File: src/rtl/buff_pkg.sv
// buff_pkg: state encoding, default parameters and owner-id width helper for buff_rr_arbiter.
package buff_pkg;
  typedef enum logic {IDLE = 1'b0, GRANT = 1'b1} state_t;
  localparam int MAX_BURST_DEF = 4;
  localparam int BUF_LAT_DEF = 1;
  function automatic int id_width(input int n);
    return (n > 1) ? $clog2(n) : 1;
  endfunction
endpackage

File: src/rtl/buff_rr_pick.sv
// buff_rr_pick: combinational round-robin picker, first set request scanning upward from ptr with wrap.
import buff_pkg::*;
module buff_rr_pick #(
  parameter int N = 4,
  parameter int IDW = id_width(N)
) (
  input  logic [N-1:0]   req,
  input  logic [IDW-1:0] ptr,
  output logic [N-1:0]   onehot,
  output logic [IDW-1:0] id,
  output logic           any
);
  logic [2*N-1:0] dbl;
  assign dbl = {req, req} >> ptr;
  always_comb begin
    id = '0;
    for (int i = N - 1; i >= 0; i--)
      if (dbl[i]) id = IDW'((int'(ptr) + i) % N);
  end
  assign any = |req;
  assign onehot = any ? N'(1) << id : '0;
endmodule

File: src/rtl/buff_rr_arbiter.sv
// buff_rr_arbiter: round-robin, burst-bounded sharing of one buff stage with a {valid,id} tag delay line.
// Optional BUFF_ARB_LOCK_EN adds a lock input that suspends the burst limit for the current owner.
import buff_pkg::*;
module buff_rr_arbiter #(
  parameter int N = 4,
  parameter int MAX_BURST = MAX_BURST_DEF,
  parameter int BUF_LAT = BUF_LAT_DEF,
  parameter int IDW = id_width(N)
) (
  input  logic           clk,
  input  logic           reset,
  input  logic [N-1:0]   req,
  input  logic [N-1:0]   din,
`ifdef BUFF_ARB_LOCK_EN
  input  logic           lock,
`endif
  output logic [N-1:0]   gnt,
  output logic           buf_in,
  input  logic           buf_out,
  output logic           out_valid,
  output logic [IDW-1:0] out_id,
  output logic           out_data
);
  localparam logic [3:0] MB = 4'(MAX_BURST);
  state_t state, state_n;
  logic [IDW-1:0] own, own_n, ptr, ptr_n, nxt_own, p_ptr, p_id;
  logic [N-1:0] gnt_n, others, p_req, p_oh;
  logic [3:0] cnt, cnt_n;
  logic p_any, oth_any, keep, lk;
  logic [BUF_LAT-1:0] tv;
  logic [IDW-1:0] tid [BUF_LAT];
`ifdef BUFF_ARB_LOCK_EN
  assign lk = lock;
`else
  assign lk = 1'b0;
`endif
  assign others = req & ~gnt;
  assign oth_any = |others;
  assign nxt_own = (own == IDW'(N - 1)) ? '0 : own + 1'b1;
  // In GRANT the picker searches the competitors from the slot after the owner
  assign p_req = (state == GRANT) ? others : req;
  assign p_ptr = (state == GRANT) ? nxt_own : ptr;
  assign keep = req[own] && (lk || cnt < MB || !oth_any);
  buff_rr_pick #(.N(N), .IDW(IDW)) u_pick (
    .req(p_req), .ptr(p_ptr), .onehot(p_oh), .id(p_id), .any(p_any)
  );
  always_comb begin
    state_n = state;
    own_n = own;
    ptr_n = ptr;
    cnt_n = cnt;
    gnt_n = gnt;
    if (state == IDLE) begin
      if (p_any) begin
        state_n = GRANT;
        own_n = p_id;
        gnt_n = p_oh;
        cnt_n = 4'd1;
      end
    end else if (keep) begin
      cnt_n = (lk || cnt >= MB) ? MB : cnt + 4'd1;
    end else if (oth_any) begin
      ptr_n = nxt_own;
      own_n = p_id;
      gnt_n = p_oh;
      cnt_n = 4'd1;
    end else begin
      state_n = IDLE;
      gnt_n = '0;
      ptr_n = nxt_own;
      cnt_n = '0;
    end
  end
  always_ff @(posedge clk) begin
    if (reset) begin
      state <= IDLE;
      own <= '0;
      ptr <= '0;
      cnt <= '0;
      gnt <= '0;
    end else begin
      state <= state_n;
      own <= own_n;
      ptr <= ptr_n;
      cnt <= cnt_n;
      gnt <= gnt_n;
    end
  end
  assign buf_in = (state == GRANT) ? din[own] : 1'b0;
  always_ff @(posedge clk) begin
    if (reset) begin
      tv <= '0;
      for (int i = 0; i < BUF_LAT; i++) tid[i] <= '0;
    end else begin
      tv[0] <= (state == GRANT);
      tid[0] <= own;
      for (int i = 1; i < BUF_LAT; i++) begin
        tv[i] <= tv[i-1];
        tid[i] <= tid[i-1];
      end
    end
  end
  assign out_valid = tv[BUF_LAT-1];
  assign out_id = tid[BUF_LAT-1];
  assign out_data = buf_out;
endmodule

File: config.mk
export PLATFORM = asap7
export DESIGN_NAME = buff_rr_arbiter
export DESIGN_NICKNAME = d
export VERILOG_FILES = /design/src/rtl/buff_pkg.sv /design/src/rtl/buff_rr_pick.sv /design/src/rtl/buff_rr_arbiter.sv
export SDC_FILE = /design/constraint.sdc
export NUM_CORES = 1
export LEC_CHECK = 0
export BUFFER_PORTS_ARGS = -buffer_cell BUFx2_ASAP7_75t_R
export CAP_MARGIN = 20
export CORE_ASPECT_RATIO = 1.5
export CORE_MARGIN = 1
export CORE_UTILIZATION = 51
export CORNER = BC
export CTS_BUF_LIST = BUFx2_ASAP7_75t_R
export CTS_CLUSTER_DIAMETER = 30
export DETAILED_ROUTE_END_ITERATION = 7
export PLACE_DENSITY = 0.75
export SLEW_MARGIN = 20
export SYNTH_ARGS = -nofsm -noshare
export SYNTH_HDL_FRONTEND = slang
export SYNTH_SLANG_ARGS = --single-unit
File: constraint.sdc
# times in ps, capacitances in fF
create_clock -name clk -period 390 [get_ports clk]
set_clock_uncertainty 15 [all_clocks]
set_input_delay 39 -clock clk [delete_from_list [all_inputs] [get_ports clk]]
set_output_delay 39 -clock clk [all_outputs]
set_load 2 [all_outputs]
==> metrics.txt <==
Yosys reg bits 15; placed cell area between 15 and 20 µm²; Clk pwr share 0.179; CTS tree done; power per cell area 10540 nW/µm²; Max IR drop VDD 3.113 mV; Switching Fraction 0.3641; cts-stage hold buffer count 0; post-layout util 0.5995; internal power 0.0001124 W; Final Power 0.0001768 W; combinational share of power 0.374; Worst path slowest cell DFFHQNx1; Cells after Synth around 120; count of cells resized by post-cts repair 0; Clock Tree Buf Depth 2; min Tclk post-route roughly 250 ps; worst skew pair latency around 33 ps; DRC 0; sequential share of the synthesized area 0.2973; Initial DRC Count 35; ANT cells 0; Worst Hold Slack approximately 5.7 ps; Pins Over Slew Limit 0; Leak Pwr ~9.6 nW; vias in the first global route about 1100; Final setup viols 0; final hold vios 0; H-tree levels 1; Worst-Margin Slew about 110 ps; Worst setup EP type primary output; status finished, final reports clean; commonest cells after routing, fill and taps aside 20 x BUFx2, 15 x INVx1, 15 x DFFHQNx1; die width about 6.4 µm; Seq pwr share 0.448; crit path cell chain INVx1 > AO21x1 > OR2x2 > OA211x2 > BUFx2; fin area ~17 µm²; commonest non-fill, non-tap cell in the layout BUFx2; syn_area_per_cell 0.1216 µm²; critical path peak fanout 10; Net Count, Synth 132; die area 54.77 µm²; Final Cycle Share 0.6533; synthesized area 14.71 µm²; Placer Congestion ~0.51; highest cell delay on the worst timing path roughly 68 ps; Synth Flop Type DFFHQNx1; max cap viols 0; io pins 20; Setup TNS 0 ps; Psw approximately 0.000064 W; critical path startpoint category flip-flop; Worst Path Required 336 ps; CP delay by family, top flip-flops; synthesis-to-layout area growth 14.08%; first-pass GRT wire length ~490 µm; largest net degree at the start of global routing 18; port bufs 17; critical path arrival between 200 and 250 ps; Reg clk slew, reported paths ~22 ps; Sink Count 15; asr flop ratio synth 0; Routed Antenna Nets 0; final net count between 100 and 150; Routed WL 285 µm; unrepaired setup endpoints after global routing no; fmax just under 4000 MHz; CTS root buf BUFx2; hpwl dp roughly 230 µm; drt wl/cell about 1.5 µm; core area 27.99 µm²; drt pass-1 iters 3; initial core utilization 0.5255; CP bufs+invs 2; Core Rows 24; GRT Total Usage 0.06836; Slew HR 0.6687; vias per inst 6.103; Chip Height approximately 8.6 µm; vias ~1100; critical path type flip-flop to primary output; share of layout cells above drive strength 1 0.3971; worst min-delay path class input port to flip-flop; Ys Warns 1; Cell variety after synth 29; GRT overflow 0; CTS Buf Count 3; setup bufs post-CTS 0
## cell families (layout without fill, tap and decap cells)
kind of cell    count (synthesis)  after routing  share of synthesized area
compound gates                 37             37                     0.2914
xor+xnor                        1              1                    0.01189
buf+inv                        23             38                     0.1100
flops                          15             15                     0.2973
simple gates                   45             45                     0.2894
## cells in the mapped netlist, types with 3 or more instances
library cell  count  area share
OA21x2            8       0.056
AND2x2            5       0.030
OR4x1             3       0.021
OR2x2             4       0.024
OA211x2           8       0.063
DFFHQNx1         15        0.30
OR3x1             4       0.024
BUFx6f            3       0.030
OAI21x1           4       0.032
NAND2x1           8       0.048
NOR2x1            9       0.054
INVx1            15       0.045
AO21x1            7       0.042
AND3x1            5       0.030
## stage by stage
step	cells	setup slack [ps]
2_1_floorplan	121	182.2
3_3_place_gp	180	145.3
3_5_place_dp	180	142.4
4_1_cts	184	136.4
5_1_grt	184	129.2
6_report	184	135.2
## flip-flops by register name, summed over array words and instances (netlist names)
register	cells
state	1
own	2
ptr	2
gnt	4
out_valid	1
tid	2
cnt	3
## final cells by class
| class | instances | area (µm²) |
|---|---|---|
| Clock buffer | 3 | 0.2187 |
| Clock inverter | 1 | 0.05832 |
| Inverter | 17 | 0.7727 |
| Fill cell | 165 | 11.21 |
| Timing Repair Buffer | 17 | 1.239 |
| Sequential cell | 15 | 4.374 |
| Multi-Input combinational cell | 83 | 8.719 |
| Tap cell | 48 | 1.400 |
## power by group through the flow
stage           Clock, W  Combinational, W  Sequential [W]
2_1_floorplan          0         0.0000658       0.0000750
3_3_place_gp           0         0.0000655       0.0000812
3_5_place_dp           0         0.0000655       0.0000814
4_1_cts        0.0000319         0.0000658       0.0000792
5_1_grt        0.0000339         0.0000686       0.0000800
6_report       0.0000316         0.0000660       0.0000792
## worst paths after layout
path	start	slack, ps	end	cells past startpoint
hold / removal	reset	6	gnt[1]	2
setup / recovery	own[1]	135	buf_in	5
setup reg to reg	state	142	gnt[3]	6
hold reg to reg	cnt[2]	29	cnt[2]	1
## layer usage
| layer | wire length, µm | up-vias | track usage |
|---|---|---|---|
| M1 | - | 449 | - |
| M2 | 100 | 595 | 0.1356 |
| M3 | 150 | 59 | 0.1429 |
| M4 | 19 | 20 | 0.01977 |
| M5 | 15 | 0 | 0.03219 |
| M6 | 0 | 0 | 0 |
| M7 | 0 | - | 0 |
(Power assumes the default switching activity.)
